[config.mk]
export PLATFORM = asap7
export DESIGN_NAME = bmp_pixel_stream_flat
export DESIGN_NICKNAME = d
export VERILOG_FILES = /design/src/rtl/bmp_pixel_stream_if.sv /design/src/rtl/bmp_pixel_stream.sv /design/src/flat_wrapper.sv
export SDC_FILE = /design/constraint.sdc
export NUM_CORES = 1
export LEC_CHECK = 0
export ABC_AREA = 1
export BUFFER_PORTS_ARGS = -buffer_cell BUFx4_ASAP7_75t_R
export CAP_MARGIN = 20
export CORE_ASPECT_RATIO = 0.8
export CORE_MARGIN = 3
export CORE_UTILIZATION = 45
export CORNER = TC
export CTS_BUF_LIST = BUFx2_ASAP7_75t_R BUFx4_ASAP7_75t_R BUFx8_ASAP7_75t_R
export DETAILED_ROUTE_END_ITERATION = 10
export PLACE_DENSITY = 0.62
export SYNTH_ARGS = -nofsm -noshare
export SYNTH_HDL_FRONTEND = slang
export SYNTH_SLANG_ARGS = --single-unit
export TNS_END_PERCENT = 100
[constraint.sdc]
# times in ps, capacitances in fF
create_clock -name clk -period 910 [get_ports clk]
set_input_delay 182 -clock clk [delete_from_list [all_inputs] [get_ports clk]]
set_output_delay 182 -clock clk [all_outputs]
set_load 5 [all_outputs]
[src/rtl/bmp_pixel_stream_if.sv]
// rtl/bmp_pixel_stream_if.sv - RAM read port and pixel stream handshake bundle
interface bmp_pixel_stream_if #(
   parameter int ADDR_WIDTH = 16,
   parameter int BYTE_WIDTH = 8
);
   logic                  RAM_valid;
   logic [ADDR_WIDTH-1:0] RAM_addr;
   logic [BYTE_WIDTH-1:0] RAM_Q;
   logic                  pix_valid;
   logic                  pix_ready;
   logic [BYTE_WIDTH-1:0] pix_data;

   modport master (
      output RAM_valid, RAM_addr,
      input  RAM_Q,
      output pix_valid, pix_data,
      input  pix_ready
   );

   modport slave (
      input  RAM_valid, RAM_addr,
      output RAM_Q,
      input  pix_valid, pix_data,
      output pix_ready
   );
endinterface

[src/rtl/bmp_pixel_stream.sv]
// rtl/bmp_pixel_stream.sv - BMP header validation and pixel byte streamer
module bmp_pixel_stream #(
   parameter int ADDR_WIDTH = 16,
   parameter int BYTE_WIDTH = 8,
   parameter int MAX_SIZE   = 65535,
   parameter int HDR_SIZE   = 54
) (
   input  logic                clk,
   input  logic                rst_n,
   input  logic                start,
   bmp_pixel_stream_if.master  bus,
   output logic [31:0]         img_width,
   output logic [31:0]         img_height,
   output logic [31:0]         data_offset,
   output logic                busy,
   output logic                done,
   output logic                hdr_err
);

   localparam int             K_W    = $clog2(HDR_SIZE);
   localparam logic [K_W-1:0] K_LAST = K_W'(HDR_SIZE - 1);

   typedef enum logic [3:0] {
      IDLE, HDR_REQ, HDR_CAP, CHECK, PIX_REQ, PIX_CAP, PIX_OUT, DONE, ERR
   } state_t;

   state_t                state;
   logic [K_W-1:0]        k;
   logic [K_W-1:0]        k_inc;
   logic [31:0]           p;
   logic [31:0]           p_inc;
   logic [31:0]           file_size;
   logic [15:0]           signature;
   logic [15:0]           bpp;
   logic [BYTE_WIDTH-1:0] q;
   logic [7:0]            hb;
   logic                  hdr_bad;

   assign q     = bus.RAM_Q;
   assign hb    = q[7:0];
   assign k_inc = k + K_W'(1);
   assign p_inc = p + 32'd1;
   assign busy  = !(state == IDLE || state == DONE || state == ERR);

   // Header legality rules evaluated from the captured fields; the size cap also rules out address wrap
   always_comb begin
      hdr_bad = (signature != 16'h4D42) ||
                (bpp != 16'd24) ||
                (data_offset < 32'(HDR_SIZE)) ||
                (data_offset >= file_size) ||
                (file_size > 32'(MAX_SIZE));
   end

   // Main sequencer: outputs are registered and set on the transition into the state that owns them
   always_ff @(posedge clk or posedge rst_n) begin
      if (rst_n) begin
         state         <= IDLE;
         k             <= '0;
         p             <= '0;
         file_size     <= '0;
         signature     <= '0;
         bpp           <= '0;
         img_width     <= '0;
         img_height    <= '0;
         data_offset   <= '0;
         done          <= 1'b0;
         hdr_err       <= 1'b0;
         bus.RAM_valid <= 1'b0;
         bus.RAM_addr  <= '0;
         bus.pix_valid <= 1'b0;
         bus.pix_data  <= '0;
      end else begin
         unique case (state)
            IDLE, DONE, ERR: begin
               bus.RAM_valid <= 1'b0;
               bus.pix_valid <= 1'b0;
               if (start) begin
                  k             <= '0;
                  file_size     <= '0;
                  signature     <= '0;
                  bpp           <= '0;
                  img_width     <= '0;
                  img_height    <= '0;
                  data_offset   <= '0;
                  done          <= 1'b0;
                  hdr_err       <= 1'b0;
                  bus.RAM_valid <= 1'b1;
                  bus.RAM_addr  <= '0;
                  state         <= HDR_REQ;
               end
            end
            HDR_REQ: begin
               bus.RAM_valid <= 1'b0;
               state         <= HDR_CAP;
            end
            HDR_CAP: begin
               case (k)
                  K_W'(0):  signature[7:0]    <= hb;
                  K_W'(1):  signature[15:8]   <= hb;
                  K_W'(2):  file_size[7:0]    <= hb;
                  K_W'(3):  file_size[15:8]   <= hb;
                  K_W'(4):  file_size[23:16]  <= hb;
                  K_W'(5):  file_size[31:24]  <= hb;
                  K_W'(10): data_offset[7:0]   <= hb;
                  K_W'(11): data_offset[15:8]  <= hb;
                  K_W'(12): data_offset[23:16] <= hb;
                  K_W'(13): data_offset[31:24] <= hb;
                  K_W'(18): img_width[7:0]    <= hb;
                  K_W'(19): img_width[15:8]   <= hb;
                  K_W'(20): img_width[23:16]  <= hb;
                  K_W'(21): img_width[31:24]  <= hb;
                  K_W'(22): img_height[7:0]   <= hb;
                  K_W'(23): img_height[15:8]  <= hb;
                  K_W'(24): img_height[23:16] <= hb;
                  K_W'(25): img_height[31:24] <= hb;
                  K_W'(28): bpp[7:0]          <= hb;
                  K_W'(29): bpp[15:8]         <= hb;
                  default: ;
               endcase
               if (k == K_LAST) begin
                  state <= CHECK;
               end else begin
                  k             <= k_inc;
                  bus.RAM_valid <= 1'b1;
                  bus.RAM_addr  <= ADDR_WIDTH'(k_inc);
                  state         <= HDR_REQ;
               end
            end
            CHECK: begin
               if (hdr_bad) begin
                  hdr_err <= 1'b1;
                  state   <= ERR;
               end else begin
                  p             <= data_offset;
                  bus.RAM_valid <= 1'b1;
                  bus.RAM_addr  <= data_offset[ADDR_WIDTH-1:0];
                  state         <= PIX_REQ;
               end
            end
            PIX_REQ: begin
               bus.RAM_valid <= 1'b0;
               state         <= PIX_CAP;
            end
            PIX_CAP: begin
               bus.pix_data  <= q;
               bus.pix_valid <= 1'b1;
               state         <= PIX_OUT;
            end
            PIX_OUT: begin
               if (bus.pix_ready) begin
                  bus.pix_valid <= 1'b0;
                  if (p == file_size - 32'd1) begin
                     done  <= 1'b1;
                     state <= DONE;
                  end else begin
                     p             <= p_inc;
                     bus.RAM_valid <= 1'b1;
                     bus.RAM_addr  <= p_inc[ADDR_WIDTH-1:0];
                     state         <= PIX_REQ;
                  end
               end
            end
            default: state <= IDLE;
         endcase
      end
   end

endmodule

[src/flat_wrapper.sv]
// flat-port wrapper written by rule: the top's interface ports become plain ports
module bmp_pixel_stream_flat 
#(
   parameter int ADDR_WIDTH = 16,
   parameter int BYTE_WIDTH = 8,
   parameter int MAX_SIZE   = 65535,
   parameter int HDR_SIZE   = 54
)
  (clk, rst_n, start, img_width, img_height, data_offset, busy, done, hdr_err, bus_RAM_valid, bus_RAM_addr, bus_RAM_Q, bus_pix_valid, bus_pix_data, bus_pix_ready);
  bmp_pixel_stream_if #(.ADDR_WIDTH(ADDR_WIDTH), .BYTE_WIDTH(BYTE_WIDTH)) bus_i ();
  input  logic clk;
  input  logic rst_n;
  input  logic start;
  output logic [31:0] img_width;
  output logic [31:0] img_height;
  output logic [31:0] data_offset;
  output logic busy;
  output logic done;
  output logic hdr_err;
  output wire logic [$bits(bus_i.RAM_valid)-1:0] bus_RAM_valid;
  output wire logic [$bits(bus_i.RAM_addr)-1:0] bus_RAM_addr;
  input wire logic [$bits(bus_i.RAM_Q)-1:0] bus_RAM_Q;
  output wire logic [$bits(bus_i.pix_valid)-1:0] bus_pix_valid;
  output wire logic [$bits(bus_i.pix_data)-1:0] bus_pix_data;
  input wire logic [$bits(bus_i.pix_ready)-1:0] bus_pix_ready;
  assign bus_RAM_valid = bus_i.RAM_valid;
  assign bus_RAM_addr = bus_i.RAM_addr;
  assign bus_i.RAM_Q = bus_RAM_Q;
  assign bus_pix_valid = bus_i.pix_valid;
  assign bus_pix_data = bus_i.pix_data;
  assign bus_i.pix_ready = bus_pix_ready;
  bmp_pixel_stream #(.ADDR_WIDTH(ADDR_WIDTH), .BYTE_WIDTH(BYTE_WIDTH), .MAX_SIZE(MAX_SIZE), .HDR_SIZE(HDR_SIZE)) u_core (.clk(clk), .rst_n(rst_n), .start(start), .bus(bus_i), .img_width(img_width), .img_height(img_height), .data_offset(data_offset), .busy(busy), .done(done), .hdr_err(hdr_err));
endmodule
[asap7_excerpts/config.mk]
# From asap7/config.mk (excerpt)
# A value set with ?= is a default, which the design's own settings replace.
export DONT_USE_CELLS          = *x1p*_ASAP7* *xp*_ASAP7*
export DONT_USE_CELLS          += SDF* ICG*
export PLACE_DENSITY ?= 0.60
export MIN_ROUTING_LAYER       ?= M2
export MIN_CLK_ROUTING_LAYER   ?= M4
export MAX_ROUTING_LAYER       ?= M7
[asap7_excerpts/tech.lef]
# From asap7/lef/asap7_tech_1x_201209.lef (excerpt)
LAYER M1
  TYPE ROUTING ;
  DIRECTION VERTICAL ;
  PITCH 0.036 ;
  WIDTH 0.018 ;
END M1
LAYER M2
  TYPE ROUTING ;
  DIRECTION HORIZONTAL ;
  WIDTH 0.018 ;
  PITCH 0.045 0.036 ;
END M2
LAYER M3
  TYPE ROUTING ;
  DIRECTION VERTICAL ;
  PITCH 0.036 ;
  WIDTH 0.018 ;
END M3
LAYER M4
  TYPE ROUTING ;
  DIRECTION HORIZONTAL ;
  PITCH 0.048 ;
  WIDTH 0.024 ;
END M4
LAYER M5
  TYPE ROUTING ;
  DIRECTION VERTICAL ;
  PITCH 0.048 ;
  WIDTH 0.024 ;
END M5
LAYER M6
  TYPE ROUTING ;
  DIRECTION HORIZONTAL ;
  PITCH 0.064 ;
  WIDTH 0.032 ;
END M6
LAYER M7
  TYPE ROUTING ;
  DIRECTION VERTICAL ;
  PITCH 0.064 ;
  WIDTH 0.032 ;
  TYPE ROUTING ;
  DIRECTION VERTICAL ;
END M7
# From asap7/lef/asap7sc7p5t_28_R_1x_220121a.lef (excerpt)
SITE asap7sc7p5t
  CLASS CORE ;
  SIZE 0.054 BY 0.270 ;
END asap7sc7p5t
[asap7_excerpts/setRC.tcl]
# From asap7/setRC.tcl (excerpt)
# kohm/um and fF/um, for estimates until the routed wires are extracted.
set_layer_rc -layer M2 -resistance 4.62311E-02 -capacitance 1.84542E-01
set_layer_rc -layer M3 -resistance 3.63251E-02 -capacitance 1.53955E-01
set_layer_rc -layer M4 -resistance 2.03083E-02 -capacitance 1.89434E-01
set_layer_rc -layer M5 -resistance 1.93005E-02 -capacitance 1.71593E-01
set_layer_rc -layer M6 -resistance 1.18619E-02 -capacitance 1.76146E-01
set_layer_rc -layer M7 -resistance 1.25311E-02 -capacitance 1.47030E-01
set_wire_rc -signal -resistance 3.23151E-02 -capacitance 1.73323E-01
set_wire_rc -clock -resistance 5.13971E-02 -capacitance 1.44549E-01
[asap7_excerpts/cells.lib]
/* An excerpt, not the whole library; the values are those that the flow read. It holds, for a
   selection of cell families, the type with the most total area after synthesis of the first run.
   Some cells of the worst setup path after synthesis of the first run are included. Delay tables
   are given for some arcs of that path. All files have the units and conditions of the first.
   Everything else is left out. */
/* asap7/lib/NLDM/asap7sc7p5t_AO_RVT_TT_nldm_211120.lib.gz */
library (asap7sc7p5t_AO_RVT_TT_nldm_211120) {
  delay_model : table_lookup;
  capacitive_load_unit (1,ff);
  leakage_power_unit : "1pW";
  time_unit : "1ps";
  voltage_unit : "1V";
  input_threshold_pct_fall : 50;
  input_threshold_pct_rise : 50;
  nom_temperature : 25;
  nom_voltage : 0.7;
  output_threshold_pct_fall : 50;
  output_threshold_pct_rise : 50;
  slew_lower_threshold_pct_fall : 10;
  slew_lower_threshold_pct_rise : 10;
  slew_upper_threshold_pct_fall : 90;
  slew_upper_threshold_pct_rise : 90;
  operating_conditions (PVT_0P7V_25C) {
    process : 1;
    temperature : 25;
    voltage : 0.7;
  }
  cell (AO21x1_ASAP7_75t_R) {
    area : 0.08748;
    leakage_power () {
      value : 121.333;
    }
    pin (Y) {
      direction : output;
      function : "(A1 * A2) + (B)";
    }
    pin (A1) {
      direction : input;
      capacitance : 0.556025;
    }
    pin (A2) {
      direction : input;
      capacitance : 0.57002;
    }
    pin (B) {
      direction : input;
      capacitance : 0.570737;
    }
  }
}
/* asap7/lib/NLDM/asap7sc7p5t_INVBUF_RVT_TT_nldm_220122.lib.gz */
library (asap7sc7p5t_INVBUF_RVT_TT_nldm_211120) {
  lu_table_template (delay_template_7x7_x1) {
    variable_1 : input_net_transition;
    variable_2 : total_output_net_capacitance;
  }
  cell (BUFx12f_ASAP7_75t_R) {
    area : 0.26244;
    pin (Y) {
      direction : output;
      function : "A";
      timing () {
        related_pin : "A";
        timing_sense : positive_unate;
        timing_type : combinational;
        cell_fall (delay_template_7x7_x1) {
          index_1 ("5, 10, 20, 40, 80, 160, 320");
          index_2 ("5.76, 11.52, 23.04, 46.08, 92.16, 184.32, 368.64");
          values ( \
            "16.2531, 18.6136, 22.5512, 29.5339, 42.7988, 68.9533, 121.104", \
            "18.1214, 20.4883, 24.4453, 31.4325, 44.7167, 70.8636, 122.995", \
            "21.6225, 23.9807, 27.9103, 34.9016, 48.1752, 74.3416, 126.496", \
            "27.5888, 30.0249, 34.0631, 41.1239, 54.4568, 80.5981, 132.747", \
            "35.7581, 38.3931, 42.6129, 49.87, 63.2443, 89.4197, 141.538", \
            "46.9161, 49.8208, 54.4359, 61.9201, 75.4442, 101.596, 153.748", \
            "62.2664, 65.6266, 70.7808, 78.7848, 92.6449, 118.666, 170.649" \
          );
        }
      }
    }
    pin (A) {
      direction : input;
      capacitance : 2.34288;
    }
  }
}
/* asap7/lib/NLDM/asap7sc7p5t_OA_RVT_TT_nldm_211120.lib.gz */
library (asap7sc7p5t_OA_RVT_TT_nldm_211120) {
  cell (OAI21x1_ASAP7_75t_R) {
    area : 0.11664;
    leakage_power () {
      value : 140.085;
    }
    pin (Y) {
      direction : output;
      function : "(!A1 * !A2) + (!B)";
    }
    pin (A1) {
      direction : input;
      capacitance : 1.1124;
    }
    pin (A2) {
      direction : input;
      capacitance : 0.952497;
    }
    pin (B) {
      direction : input;
      capacitance : 1.25069;
    }
  }
}
/* asap7/lib/NLDM/asap7sc7p5t_SEQ_RVT_TT_nldm_220123.lib */
library (asap7sc7p5t_SEQ_RVT_TT_nldm_220123) {
  cell (DFFASRHQNx1_ASAP7_75t_R) {
    area : 0.37908;
    leakage_power () {
      value : 288.555;
    }
    pin (QN) {
      direction : output;
      function : "IQN";
    }
    pin (CLK) {
      direction : input;
      capacitance : 0.462899;
    }
    pin (D) {
      direction : input;
      capacitance : 0.561679;
    }
    pin (RESETN) {
      direction : input;
      capacitance : 0.73979;
    }
    pin (SETN) {
      direction : input;
      capacitance : 1.07945;
    }
    ff (IQN,IQNN) {
      clear : "!SETN";
      clocked_on : "CLK";
      next_state : "!D";
      preset : "!RESETN";
    }
  }
}
/* asap7/lib/NLDM/asap7sc7p5t_SIMPLE_RVT_TT_nldm_211120.lib.gz */
library (asap7sc7p5t_SIMPLE_RVT_TT_nldm_211120) {
  lu_table_template (delay_template_7x7_x1) {
    variable_1 : input_net_transition;
    variable_2 : total_output_net_capacitance;
  }
  cell (AND3x1_ASAP7_75t_R) {
    area : 0.08748;
    leakage_power () {
      value : 100.76;
    }
    pin (Y) {
      direction : output;
      function : "(A * B * C)";
    }
    pin (A) {
      direction : input;
      capacitance : 0.589755;
    }
    pin (B) {
      direction : input;
      capacitance : 0.553015;
    }
    pin (C) {
      direction : input;
      capacitance : 0.55229;
    }
  }
  cell (NAND3x1_ASAP7_75t_R) {
    area : 0.16038;
    pin (Y) {
      direction : output;
      function : "(!A) + (!B) + (!C)";
      timing () {
        related_pin : "C";
        timing_sense : negative_unate;
        timing_type : combinational;
        cell_rise (delay_template_7x7_x1) {
          index_1 ("5, 10, 20, 40, 80, 160, 320");
          index_2 ("0.72, 1.44, 2.88, 5.76, 11.52, 23.04, 46.08");
          values ( \
            "14.3308, 17.3499, 23.2327, 34.827, 57.7719, 103.452, 194.66", \
            "15.9856, 19.0814, 24.9986, 36.5961, 59.5413, 105.156, 196.358", \
            "19.6811, 22.6392, 28.6298, 40.2917, 63.1723, 108.762, 199.952", \
            "26.6235, 30.1082, 36.1532, 47.869, 70.7125, 116.105, 207.285", \
            "36.7988, 41.532, 49.5741, 63.0494, 86.2338, 131.619, 222.094", \
            "51.4997, 57.6009, 69.02, 86.9376, 115.85, 161.586, 252.405", \
            "73.8388, 82.1923, 96.8506, 121.216, 160.537, 220.187, 313.753" \
          );
        }
      }
    }
    pin (A) {
      direction : input;
      capacitance : 1.29358;
    }
    pin (B) {
      direction : input;
      capacitance : 1.26033;
    }
    pin (C) {
      direction : input;
      capacitance : 1.208;
    }
  }
  cell (NOR3x1_ASAP7_75t_R) {
    area : 0.16038;
    pin (Y) {
      direction : output;
      function : "(!A * !B * !C)";
      timing () {
        related_pin : "A";
        timing_sense : negative_unate;
        timing_type : combinational;
        cell_fall (delay_template_7x7_x1) {
          index_1 ("5, 10, 20, 40, 80, 160, 320");
          index_2 ("0.72, 1.44, 2.88, 5.76, 11.52, 23.04, 46.08");
          values ( \
            "8.58032, 11.1564, 16.043, 25.5269, 44.2726, 81.6676, 156.349", \
            "10.2442, 12.7289, 17.6523, 27.2404, 45.995, 83.386, 158.09", \
            "13.0715, 16.1143, 21.1043, 30.5789, 49.514, 86.8554, 161.565", \
            "17.0193, 21.0426, 27.5127, 37.5618, 56.3144, 93.729, 168.52", \
            "22.5826, 27.9896, 36.6271, 50.0996, 70.816, 108.484, 182.961", \
            "30.4854, 37.734, 49.5325, 68.0397, 95.2895, 137.513, 212.026", \
            "41.9289, 51.8092, 67.1664, 92.5135, 130.158, 186.132, 269.703" \
          );
        }
      }
    }
    pin (A) {
      direction : input;
      capacitance : 1.31584;
    }
    pin (B) {
      direction : input;
      capacitance : 1.27821;
    }
    pin (C) {
      direction : input;
      capacitance : 1.2352;
    }
  }
}
### Word level (Yosys, flattened, before mapping)

Cells that the tools add are included.

| storage, ports and cells | value |
|---|---|
| bits in registers | 230 |
| input port bits | 12 |

| operators by class | value |
|---|---|
| add/sub/neg operators | 3 |
| magnitude comparators | 3 |
| eq/ne operators | 58 |
| muxes and demuxes | 60 |
| reductions and logical operators | 46 |

Operators by type and width:

| kind | count |
|---|---|
| 32-bit one-hot mux with 2 select lines | 5 |
| 8-bit two-way mux | 20 |
| 32-bit two-way mux | 4 |
| 16-bit two-way mux | 5 |
| 3-bit AND reduction | 22 |
| 16-bit one-hot mux with 2 select lines | 2 |
| 16-bit one-hot mux with 4 select lines | 1 |
| 6-bit by 5-bit == test with 1-bit output (second input constant) | 10 |
| 2-bit != test (second input constant) | 25 |
| 32-bit by 1-bit adder with 32-bit output (second input constant) | 1 |
| 32-bit == test | 1 |
| 32-bit >= comparator | 1 |
| 32-bit by 16-bit greater-than comparator with 1-bit output (second input constant) | 1 |
| 32-bit by 6-bit < comparator with 1-bit output (second input constant) | 1 |
| 32-bit by 1-bit subtractor with 32-bit output (second input constant) | 1 |
| 4-bit one-hot mux with 7 select lines | 1 |
| 6-bit by 4-bit == test with 1-bit output (second input constant) | 4 |
| 4-bit by 3-bit == test with 1-bit output (second input constant) | 4 |
| 16-bit by 15-bit != test with 1-bit output (second input constant) | 1 |
| 16-bit by 5-bit != test with 1-bit output (second input constant) | 1 |
| 6-bit by 2-bit == test with 1-bit output (second input constant) | 2 |
| 6-bit by 3-bit == test with 1-bit output (second input constant) | 2 |
| 4-bit two-way mux | 3 |
| 6-bit two-way mux | 2 |
| 27 further kinds | 50 |

### Longest topological paths before layout

Gate-level depths: netlist of the first run.

| depth | value |
|---|---|
| word-level depth | 7 |
| depth in mapped cells | 18 |

### Worst setup path after synthesis of the first run

No wires, ideal clock.

| timing path | value |
|---|---|
| kind | register to register |
| from | register u_core.file_size[7] |
| to | register u_core.bus.RAM_addr[7] (netlist name) |
| setup time | 25.1 ps |
| data arrival time | 434.5 ps |
| setup slack | 450.4 ps |
| stages on the path, launching flop included | 13 |
| path buffers | 1 |
| path through | DFFASRHQNx1 > NAND2x1 > NOR2x1 > NAND3x2 > NOR3x1 > XOR2x2 > NOR2x1 > NAND3x1 > NOR3x1 > AOI21x1 > NAND2x2 > BUFx12f > OAI21x1 |

| between the ends | value |
|---|---|
| cells in the longest elaborated chain, start to end | 5 |
| elaborated cells between the ends (all ways) | 9 |
| classes of those cells | add/sub (1); order compare (2); eq/ne (3); reduce/logical (3) |

Ends and longest elaborated chain:

| what | line | RTL |
|---|---|---|
| from (decl) | bmp_pixel_stream.sv:32 | `logic [31:0] file_size;` |
| from (signal assigned) | bmp_pixel_stream.sv:60 | `file_size <= '0;` |
| from (signal assigned) | bmp_pixel_stream.sv:79 | `file_size <= '0;` |
| from (signal assigned) | bmp_pixel_stream.sv:100 | `K_W'(2): file_size[7:0] <= hb;` |
| parallel branches: the longest is 4 deep, another holds 32-bit by 1-bit subtractor with 32-bit output | n/a |  |
| 6-bit AND reduction (no line) (*) | n/a |  |

Mark *: on every way between the ends.
A chain may end at the register's enable or synchronous reset.

### Worst setup path after layout of the first run

| timing path | value |
|---|---|
| from | register u_core.state[1] |
| to | register u_core.p[27] |

| between the ends | value |
|---|---|
| cells in the longest elaborated chain, start to end | 3 |
| elaborated cells between the ends (all ways) | 8 |
| classes of those cells | eq/ne (5); mux (1); reduce/logical (2) |

Ends and longest elaborated chain:

| what | line | RTL |
|---|---|---|
| from (decl) | bmp_pixel_stream.sv:27 | `state_t state;` |
| from (signal assigned) | bmp_pixel_stream.sv:57 | `state <= IDLE;` |
| from (signal assigned) | bmp_pixel_stream.sv:89 | `state <= HDR_REQ;` |
| from (signal assigned) | bmp_pixel_stream.sv:94 | `state <= HDR_CAP;` |
| 4-bit by 3-bit == test with 1-bit output or 4-bit by 2-bit == test with 1-bit output (tied branches) | bmp_pixel_stream.sv:73 | `unique case (state)` |
| 2-bit != test (no line) or 2-bit nonzero test (tied branches) | n/a |  |
| 4-bit AND reduction (no line) | n/a |  |
| to (signal assigned) | bmp_pixel_stream.sv:134 | `p <= data_offset;` |
| to (signal assigned) | bmp_pixel_stream.sv:156 | `p <= p_inc;` |
| to (decl) | bmp_pixel_stream.sv:30 | `logic [31:0] p;` |

Parallel ways exist; a longest one is shown, timed or not.

### Use of the excerpt's cells after synthesis of the first run

Cells by type:

| cell | count | area (um2) |
|---|---|---|
| DFFASRHQNx1 | 230 | 87.188 |
| AO21x1 | 179 | 15.659 |
| AND3x1 | 160 | 13.997 |
| OAI21x1 | 113 | 13.180 |
| NAND3x1 | 27 | 4.330 |
| NOR3x1 | 17 | 2.726 |
| BUFx12f | 3 | 0.787 |
| types not in the excerpt (32) | 858 | 72.915 |
| total | 1,587 | 210.783 |

### Worst setup path after synthesis of the first run, arc by arc

No wires, ideal clock.

| launch | value |
|---|---|
| kind | register to register |
| clock arrival at the launching flip-flop | 0.0 ps |

Arcs:

| cell | pins | edges | slew at the input (ps) | fanout | output load (fF) | cell delay (ps) |
|---|---|---|---|---|---|---|
| DFFASRHQNx1 | CLK -> QN | rise -> fall | 0.0 | 5 | 4.42 | 72.7 |
| NAND2x1 | A -> Y | fall -> rise | 47.9 | 3 | 3.30 | 36.2 |
| NOR2x1 | B -> Y | rise -> fall | 42.8 | 3 | 5.06 | 34.7 |
| NAND3x2 | B -> Y | fall -> rise | 42.4 | 5 | 5.62 | 34.7 |
| NOR3x1 | A -> Y | rise -> fall | 39.8 | 3 | 2.64 | 26.4 |
| XOR2x2 | A -> Y | fall -> rise | 31.2 | 1 | 0.96 | 38.7 |
| NOR2x1 | A -> Y | rise -> fall | 11.0 | 1 | 1.15 | 12.3 |
| NAND3x1 | C -> Y | fall -> rise | 13.7 | 2 | 2.20 | 23.5 |
| NOR3x1 | C -> Y | rise -> fall | 32.3 | 1 | 0.96 | 21.5 |
| AOI21x1 | A2 -> Y | fall -> rise | 21.4 | 6 | 7.89 | 42.6 |
| NAND2x2 | B -> Y | rise -> fall | 74.2 | 9 | 13.61 | 45.3 |
| BUFx12f | A -> Y | fall -> fall | 58.0 | 10 | 10.97 | 33.6 |
| OAI21x1 | A1 -> Y | fall -> rise | 13.7 | 1 | 0.56 | 12.4 |

| end of the path | value |
|---|---|
| data arrival time | 434.5 ps |
| data required time | 884.9 ps |
| setup slack | 450.5 ps |

==> metrics.txt, run 1 <==
run status=finished, final reports clean; synthesized instance count=~1,600; Cell Pwr Density=between 9000 and 10,000 nW/um^2; Final min period=~580 ps; Seq/Total Area, Yosys=between 40% and 50%; clk_skew=between 7 and 8 ps; Post-Syn Area per Cell=~0.13 sq um; DR WL/cell=between 2 and 3 um; sw frac=between 40% and 50%; RR Startpoint=u_core.state[1]; critical path endpoint category=register; Worst Path Arrival=~660 ps; WS Path Type=register to register; Compound-Gate Fraction of Synth Area=19.47%; Tightest Pin Transition=249.8 ps; highest-count cells in the layout ignoring fill and taps=245 x INVx1, 230 x DFFASRHQNx1, 230 x TIEHIx1; gr usage total=8.421%; hold path cells=1; Antenna Cells=0; slowest stage delay, CP=125 ps; CTS buffer count=29; WHS Endpoint=u_core.done; number of port buffers=between 100 and 150; post-CTS sizing=0; Sink Count=230; fraction of layout cells with a size suffix above 1=between 20% and 30%; Gate power share=63.3%; synthesized cell area=about 210 sq um; vias=approximately 15,000; ranking of synthesized cells by area=DFFASRHQNx1 41%, AO21x1 7.4%, AND3x1 6.6%; setup_tns=0 ps; Initial Utilization=between 40% and 50%; die area=around 770 sq um; Max Transition Viols Final=0; post-CTS setup buffer count=0; switching pwr=approximately 1100 uW; Final Hold Viols=0; Seq pwr share=between 20% and 30%; Clock Latency Late Sink=90 ps; vias in the first global route=around 14,000; design area=241.4 sq um; Post-DP HPWL=3.938 mm; Bufs on Longest Clock Path=3; TritonCTS clock tree=done; gpl congestion=slightly below 0.6; xor/xnor share of the synthesized area=between 5 and 6%; endpoints failing setup=0; initial DRC count=451; Max IR drop VDD=roughly 2600 uV; final wirelength=about 5.5 mm; worst path cell trace=INVx1, NAND2x1, NOR2x1, BUFx3, NAND2x1, AND2x2, BUFx3, INVx1, NAND2x2, OAI21x1; library cells used by synthesis=39; hold path start=u_core.done; Die X=between 30 and 40 um; Ys Warns=1; vias per cell=7.412; Crit. Startpoint=u_core.state[1]; CORE AREA=~460 sq um; RSZ-0062 raised after global routing=no; Clock Power Share=between 10% and 20%; Hold WC Path Type=register to register; leakage power=0.1865 uW; CP Launch Type=register; post-synthesis adder-cell area fraction=less than 1%; share of the synthesized area in the top cell type=41.36%; Req. time, crit path=about 990 ps; pin count of the biggest net entering global routing=between 100 and 150; Synth area leader=DFFASRHQNx1; FF-to-FF End=u_core.p[27]; commonest non-fill, non-tap cell in the layout=INVx1; filler cell count=2,556; setup slack, reg-to-reg=approximately 330 ps; global route overflow=0; Worst-path clk slew=about 15 ps; P&R area growth vs syn=14.51%; period utilization=64.18%; Reg2Reg Depth=10; first-pass GRT wire length=between 8 and 9 mm; Max-Cap Viols=0; Die Y=between 20 and 30 um; root buf cell=BUFx8; Worst slew margin=21.94%; I/O Pins=137; Main synth FF type=DFFASRHQNx1; Std-Cell Rows=70; f_max=approximately 1700 MHz; Pint=~1200 uW; DP Area=between 200 and 250 sq um; CTS Hold Bufs=0; Critical Path Slowest Stage Cell=NAND2x2; Layout Nets=between 1,500 and 2,000; Final ANT Viol Nets=0; DRC=0; drt pass-1 iters=4; FF+latch count, synth=230; largest family of logic cells by synthesized area=simple AND/OR/NAND/NOR gates; Async SR Flop Fraction=100.0%; critical path fanouts, max=45; H-tree levels=1; area fraction in and, or, nand and nor cells after synthesis=24.97%
metrics by stage:
step                      power (uW)  setup WS [ps]  std cells  hold slack (ps)  utilization, %
after floorplan                 1827          95.09       1816            55.97               -
after global placement          2081          333.8       2017            58.29           51.03
after detailed placement        2089          330.2       2017            58.72           51.03
after CTS                       2352          325.5       2070            58.39           52.72
after global routing            2437          297.2       2072            59.76           52.91
final                           2344          325.9       2072            57.48           52.91
how the worst max path moves through the flow:
stage / end / slack [ps] / cells after the start
2_1_floorplan: u_core.bpp[0] / 95 / 1
3_3_place_gp: u_core.p[31] / 334 / 10
3_5_place_dp: u_core.p[27] / 330 / 10
4_1_cts: u_core.p[26] / 326 / 10
5_1_grt: u_core.p[30] / 297 / 10
6_report: u_core.p[27] / 326 / 10
Yosys cell counts (2+ instances only):
library cell / number
BUFx6f: 2
AO22x1: 4
XOR2x2: 46
BUFx12f: 3
BUFx2: 70
OAI22x1: 2
NOR2x2: 5
OAI21x1: 113
OR3x1: 18
NAND3x1: 27
OA21x2: 63
AOI21x1: 19
AOI221x1: 2
AOI211x1: 2
NOR2x1: 100
AOI22x1: 3
BUFx3: 6
AND3x1: 160
NAND2x1: 143
XNOR2x1: 2
MAJx2: 10
NOR3x1: 17
NAND2x2: 7
OR4x1: 2
OA22x2: 5
XNOR2x2: 20
INVx1: 247
AND2x2: 44
DFFASRHQNx1: 230
AO21x1: 179
OA211x2: 6
AND4x1: 23
sequential cells by signal, indices dropped and copies added (netlist names), 4 cells and up:
name                 cells
u_core.bus.RAM_addr     16
u_core.k                 6
u_core.p                32
u_core.img_height       32
u_core.file_size        32
u_core.data_offset      32
u_core.bpp              16
u_core.state             4
u_core.signature        16
u_core.img_width        32
u_core.bus.pix_data      8
cell families after synthesis:
group,count (synthesis)
other cells,1
flops,230
xor+xnor,68
buf+inv,329
compound gates,399
fa+ha+maj,10
simple gates,550
power groups by stage:
stage	clock [uW]	sequential, uW	combinational, uW
final	261	600	1480
after global routing	274	609	1550
after CTS	263	600	1490
after detailed placement	0	605	1480
after global placement	0	604	1480
after floorplan	0	570	1260
critical path: cells and delay by family (launching register included):
family | cells | cell delay, ps
AOI/OAI and AO/OA | 1 | 23
buffers and inverters | 4 | 205
DFF | 1 | 74
and+or+nand+nor | 5 | 238
area by class of cell:
type | count | area (sq um) | share of cell area (%)
tie cells | 230 | 10.06 | 4.168
multi-input cells | 1027 | 105.9 | 43.88
well taps | 140 | 4.082 | 1.691
clock buffers | 47 | 6.998 | 2.899
inverters | 247 | 10.88 | 4.506
clock inverters | 6 | 0.6998 | 0.2899
repair buffers | 145 | 15.54 | 6.439
flip-flops and latches | 230 | 87.19 | 36.12
per-layer routing:
metal | track usage, % | vias to the layer above | wire length [um]
M7 | 0 | - | 0
M6 | 0 | 0 | 1
M5 | 1.304 | 2 | 149
M4 | 3.252 | 156 | 633
M3 | 16.41 | 937 | 2596
M2 | 20.02 | 8689 | 2137
M1 | - | 5573 | -
Power figures use the tool's default switching activity.
==> inputs of run 2 (changes only) <==
- clock period: 910 -> 600 ps (I/O delays scaled with it)
==> run 2 against run 1 <==
Against the previous run: the flow now finishes with violations (max-slew violations); register-to-register slack got worse by 270 ps; non-clock buffer count increased by 3; final area decreased by 0.26%; critical path type unchanged; largest cell class unchanged; largest power group unchanged.
==> metrics.txt, run 2 (same netlist as run 1, synthesis figures left out) <==
WS Path Type=register to register; H-tree levels=1 (unchanged); Hold WC Path Type=primary input to asynchronous set/reset pin; Antenna Cells=0 (unchanged); DRC=0 (unchanged); Final min period=549.0 ps (-35.06 ps); leakage power=0.1858 uW (-0.39%); Critical Path Slowest Stage Cell=NAND2x1; drt pass-1 iters=4 (unchanged); Req. time, crit path=666 ps (-321 ps); filler cell count=2,491 (-2.5%); post-CTS sizing=0 (unchanged); gpl congestion=0.6066 (+3.9%); final wirelength=5.612 mm (+1.7%); Std-Cell Rows=70 (unchanged); vias=15,410 (+0.32%); critical path fanouts, max=85 (+89%); gr usage total=8.591% (+0.17 points); period utilization=91.50% (+27 points); Bufs on Longest Clock Path=3 (unchanged); commonest non-fill, non-tap cell in the layout=INVx1; f_max=1821 MHz (+6.4%); Sink Count=230 (unchanged); root buf cell=BUFx8; Worst-path clk slew=15 ps (about the same); CP Launch Type=register; Die X=30.20 um (unchanged); M2 GRT Util=20.93% (+0.91 points); Worst Path Arrival=615 ps (-46 ps); Layout Nets=1,924 (+0.10%); CTS Hold Bufs=0 (unchanged); Final Hold Viols=0 (unchanged); critical path endpoint category=register; final worst slack=50.99 ps (-274.9 ps); Clock Latency Late Sink=90 ps (about the same); GR Util M3=16.44% (+0.023 points); Max IR drop VDD=4474 uV (+73%); non-filler cells, final=2,074 (+0.097%); RSZ-0062 raised after global routing=no; initial DRC count=394 (-13%); run status=finished with violations; post-place setup slack=101.1 ps (-229.1 ps); design area=240.7 sq um (-0.26%); Worst slew margin=-1.101% (-23 points); clk_skew=8.857 ps (+1.376 ps); first-pass GRT wire length=8.284 mm (+1.8%); Die Y=25.36 um (unchanged); Final ANT Viol Nets=0 (unchanged); die area=765.7 sq um (unchanged); global route overflow=0 (unchanged); DR WL/cell=2.706 um (+1.6%); CORE AREA=456.2 sq um (unchanged); P&R area growth vs syn=14.21%; vias in the first global route=13,420 (-1.3%); DP Area=233.3 sq um (+0.23%); I/O Pins=137 (unchanged); placed insts=2,022 (+0.25%); GR peak layer=M2; setup_tns=0 ps (unchanged); Post-DP HPWL=4.100 mm (+4.1%); Max Transition Viols Final=11 (+11); worst path cell trace=INVx1, NAND2x1, NOR2x1, NOR2x1, INVx3, BUFx6f, NAND2x1, AO21x1; failing checks=max-slew violations; vias per cell=7.428 (+0.22%); CTS buffer count=28 (-3.4%); Tightest Pin Transition=323.5 ps (+73.73 ps); post-CTS setup buffer count=0 (unchanged); Max-Cap Viols=0 (unchanged); fraction of layout cells with a size suffix above 1=21.30% (+0.081 points); routing usage on M4=3.010% (-0.24 points); Cell Pwr Density=14,800 nW/um^2 (+52%); endpoints failing setup=0 (unchanged); slowest stage delay, CP=88 ps (-36 ps); TritonCTS clock tree=done; Initial Utilization=46.20% (unchanged); pin count of the biggest net entering global routing=93 (-31%); highest-count cells in the layout ignoring fill and taps=245 x INVx1, 230 x DFFASRHQNx1, 230 x TIEHIx1; number of port buffers=136 (unchanged)
[run 2: power by group]
part           switching, uW  total [uW]  internal, uW
logic                   1350        2270           919
clock network            174         384           210
registers                207         913           705
total                   1730        3560          1830
[run 2: worst max-delay path: cells and delay by family, from the launching register on]
family          cells  cell delay [ps]
compound gates      1               33
simple gates        4              212
buf+inv             3              124
flops               1               75
[run 2: layout make-up]
type	instances	area, sq um	share of cell area (%)
Inverter	247	10.91	4.530
Clock buffer	43	6.605	2.743
Timing Repair Buffer	148	15.16	6.298
Multi-Input combinational cell	1027	105.9	44.00
Tap cell	140	4.082	1.696
Sequential cell	230	87.19	36.22
Tie cell	230	10.06	4.179
Clock inverter	9	0.8165	0.3391
[run 2: through the flow]
| stage | hold slack (ps) | utilization, % | power [uW] |
|---|---|---|---|
| after floorplan | 55.97 | - | 2769 |
| after global placement | 58.61 | 51.14 | 3178 |
| after detailed placement | 59.80 | 51.14 | 3185 |
| after CTS | 53.72 | 52.77 | 3572 |
| after global routing | 40.97 | 52.77 | 3699 |
| final | 43.15 | 52.77 | 3562 |
[run 2: final timing paths]
check                                start                     end  slack [ps]  cells past startpoint
setup / recovery           u_core.state[1]    u_core.img_width[30]          51                      8
hold / removal                       rst_n  u_core.bus.pix_data[3]          43                      2
setup reg to reg           u_core.state[1]    u_core.img_width[30]          51                      8
hold reg to reg                u_core.done             u_core.done          58                      1
max in group asynchronous            rst_n    u_core.img_height[5]         344                      3
min in group clk               u_core.done             u_core.done          58                      1
[run 2: metal layers]
layer | routed length, um | vias to the layer above | share of wire (%)
M1 | - | 5578 | -
M2 | 2220 | 8744 | 40
M3 | 2605 | 942 | 46
M4 | 622 | 142 | 11
M5 | 164 | 0 | 2.9
M6 | 0 | 0 | 0
M7 | 0 | - | 0
==> inputs of run 3 (changes only) <==
==> constraint.sdc (replaced) <==
# times in ps, capacitances in fF
create_clock -name clk -period 600 [get_ports clk]
set_input_delay 60 -clock clk [delete_from_list [all_inputs] [get_ports clk]]
set_output_delay 60 -clock clk [all_outputs]
set_load 5 [all_outputs]
==> run 3 against run 2 <==
Against the previous run: the flow now finishes without violations; final cell count rose by 0.39%; maximum frequency rose by 7.9%; hold slack got worse by 32 ps; worst setup slack improved by 40 ps; clock power fell by 4%; register-to-register slack improved by 40 ps.
==> metrics.txt, run 3 (same netlist as run 1, synthesis figures left out) <==
Tightest Pin Transition=218.2 ps (-105.3 ps); RSZ-0062 raised after global routing=no; Max Transition Viols Final=0 (-11); final wirelength=5.615 mm (about the same); initial DRC count=357 (-9.4%); post-CTS setup buffer count=0 (unchanged); Max-Cap Viols=0 (unchanged); Bufs on Longest Clock Path=3 (unchanged); gr usage total=8.610% (+0.019 points); non-filler cells, final=2,082 (+0.39%); slowest stage delay, CP=83 ps (-6 ps); FF-to-FF End=u_core.p[1]; CTS buffer count=29 (+3.6%); post-CTS sizing=0 (unchanged); fraction of layout cells with a size suffix above 1=21.63% (+0.32 points); highest-count cells in the layout ignoring fill and taps=245 x INVx1, 230 x DFFASRHQNx1, 230 x TIEHIx1; global route overflow=0 (unchanged); CP Launch Type=register; Max IR drop VDD=4066 uV (-9.1%); Req. time, crit path=664 ps (about the same); vias in the first global route=13,800 (+2.8%); hold path start=start; sw frac=48.55% (+0.069 points); first-pass GRT wire length=8.327 mm (+0.52%); root buf cell=BUFx8; gpl congestion=0.6021 (-0.74%); RR Startpoint=u_core.file_size[6]; DR WL/cell=2.697 um (-0.33%); Worst-path clk slew=15 ps (about the same); placed insts=2,022 (unchanged); endpoints failing setup=0 (unchanged); Crit. Startpoint=u_core.file_size[6]; clk_skew=6.265 ps (-2.591 ps); period utilization=84.82% (-6.7 points); Worst Path Arrival=573 ps (-41 ps); run status=finished, final reports clean; leakage power=0.1858 uW (about the same); Die X=30.20 um (unchanged); hold path cells=3; Die Y=25.36 um (unchanged); DP Area=233.3 sq um (unchanged); Antenna Cells=0 (unchanged); Layout Nets=1,935 (+0.57%); vias=15,600 (+1.2%); design area=240.8 sq um (about the same); worst path cell trace=NAND2x1, NOR2x1, NAND3x2, NOR3x1, XOR2x2, NOR2x1, NAND3x1, NOR3x1, AOI21x1, NAND2x2, BUFx3, OAI21x1; critical path fanouts, max=20 (-76%); commonest non-fill, non-tap cell in the layout=INVx1; die area=765.7 sq um (unchanged); setup_tns=0 ps (unchanged); number of port buffers=136 (unchanged); I/O Pins=137 (unchanged); Std-Cell Rows=70 (unchanged); Critical Path Slowest Stage Cell=DFFASRHQNx1; vias per cell=7.492 (+0.86%); Gate power share=63.9% (+0.3 points); Worst slew margin=31.81% (+33 points); Reg2Reg Depth=12 (+4); Final min period=508.9 ps (-40.11 ps); hold slack=10.89 ps (-32.27 ps); critical path endpoint category=register; Initial Utilization=46.20% (unchanged); Clock Latency Late Sink=88 ps (-2 ps); Pint=1826 uW (-0.50%); CTS Hold Bufs=9 (+9); setup slack, reg-to-reg=91 ps (+40 ps); TritonCTS clock tree=done; Sink Count=230 (unchanged); Hold WC Path Type=primary input to register; Final ANT Viol Nets=0 (unchanged); switching pwr=1723 uW (-0.22%); WP buf/inv=1 (-2); pin count of the biggest net entering global routing=110 (+18%); P&R area growth vs syn=14.26% (about the same); H-tree levels=1 (unchanged); worst setup path end=u_core.p[1]; Clock Power Share=10.3% (-0.5 points); WS Path Type=register to register; drt pass-1 iters=4 (unchanged); DRC=0 (unchanged); Seq pwr share=25.7% (about the same); Crit path depth=12 (+4); cell family with most CP delay=simple AND/OR/NAND/NOR gates; Final Hold Viols=0 (unchanged); CORE AREA=456.2 sq um (unchanged); Cell Pwr Density=14,740 nW/um^2 (-0.40%); f_max=1965 MHz (+7.9%); Post-DP HPWL=4.088 mm (-0.28%)
-- run 3: cell count changes in the layout (fill, tap and decap cells not counted), sizes merged --
cell | previous run | this run
BUF | 191 | 203
CKINVDC | 1 | 0
INV | 255 | 252
-- run 3: worst reg2reg max path: stages, from the launching register on --
cell and delay [ps]:
DFFASRHQNx1 83, NAND2x1 40, NOR2x1 38, NAND3x2 39, NOR3x1 30, XOR2x2 41, NOR2x1 13, NAND3x1 25
NOR3x1 23, AOI21x1 53, NAND2x2 20, BUFx3 44, OAI21x1 37
-- run 3: stage by stage --
stage                     setup WS, ps  total power, uW  util (%)
after CTS                        98.24             3561     52.78
after detailed placement         101.2             3189     51.14
after global placement           110.3             3180     51.14
after floorplan                  140.5             2769         -
final                            91.10             3549     52.79
after global routing             75.22             3688     52.79
-- run 3: power groups by stage --
| stage | registers, uW | logic, uW | clock network (uW) |
|---|---|---|---|
| 2_1_floorplan | 863 | 1910 | 0 |
| 3_3_place_gp | 920 | 2260 | 0 |
| 3_5_place_dp | 920 | 2270 | 0 |
| 4_1_cts | 912 | 2280 | 372 |
| 5_1_grt | 927 | 2370 | 387 |
| 6_report | 913 | 2270 | 367 |
-- run 3: layer usage --
layer / global-route usage (%) / vias to the layer above / part of all wire (%) / wire length, um
M7: 0 / - / 0 / 0
M6: 0 / 0 / 0 / 0
M5: 1.587 / 0 / 3.2 / 180
M4: 3.030 / 162 / 12 / 670
M3: 16.59 / 1039 / 46 / 2608
M2: 20.73 / 8801 / 38 / 2155
M1: - / 5596 / - / -
-- run 3: layout make-up --
class,count,area (sq um)
tie cells,230,10.06
inverters,247,10.91
fillers,2449,215.4
flip-flops and latches,230,87.19
clock buffers,45,6.444
repair buffers,158,15.89
well taps,140,4.082
multi-input cells,1027,105.9
clock inverters,5,0.3499
-- run 3: how the worst min path moves through the flow --
stage / end
4_1_cts: u_core.done
2_1_floorplan: u_core.bus.RAM_valid
6_report: u_core.done
3_5_place_dp: u_core.bus.RAM_valid
5_1_grt: u_core.done
3_3_place_gp: u_core.done
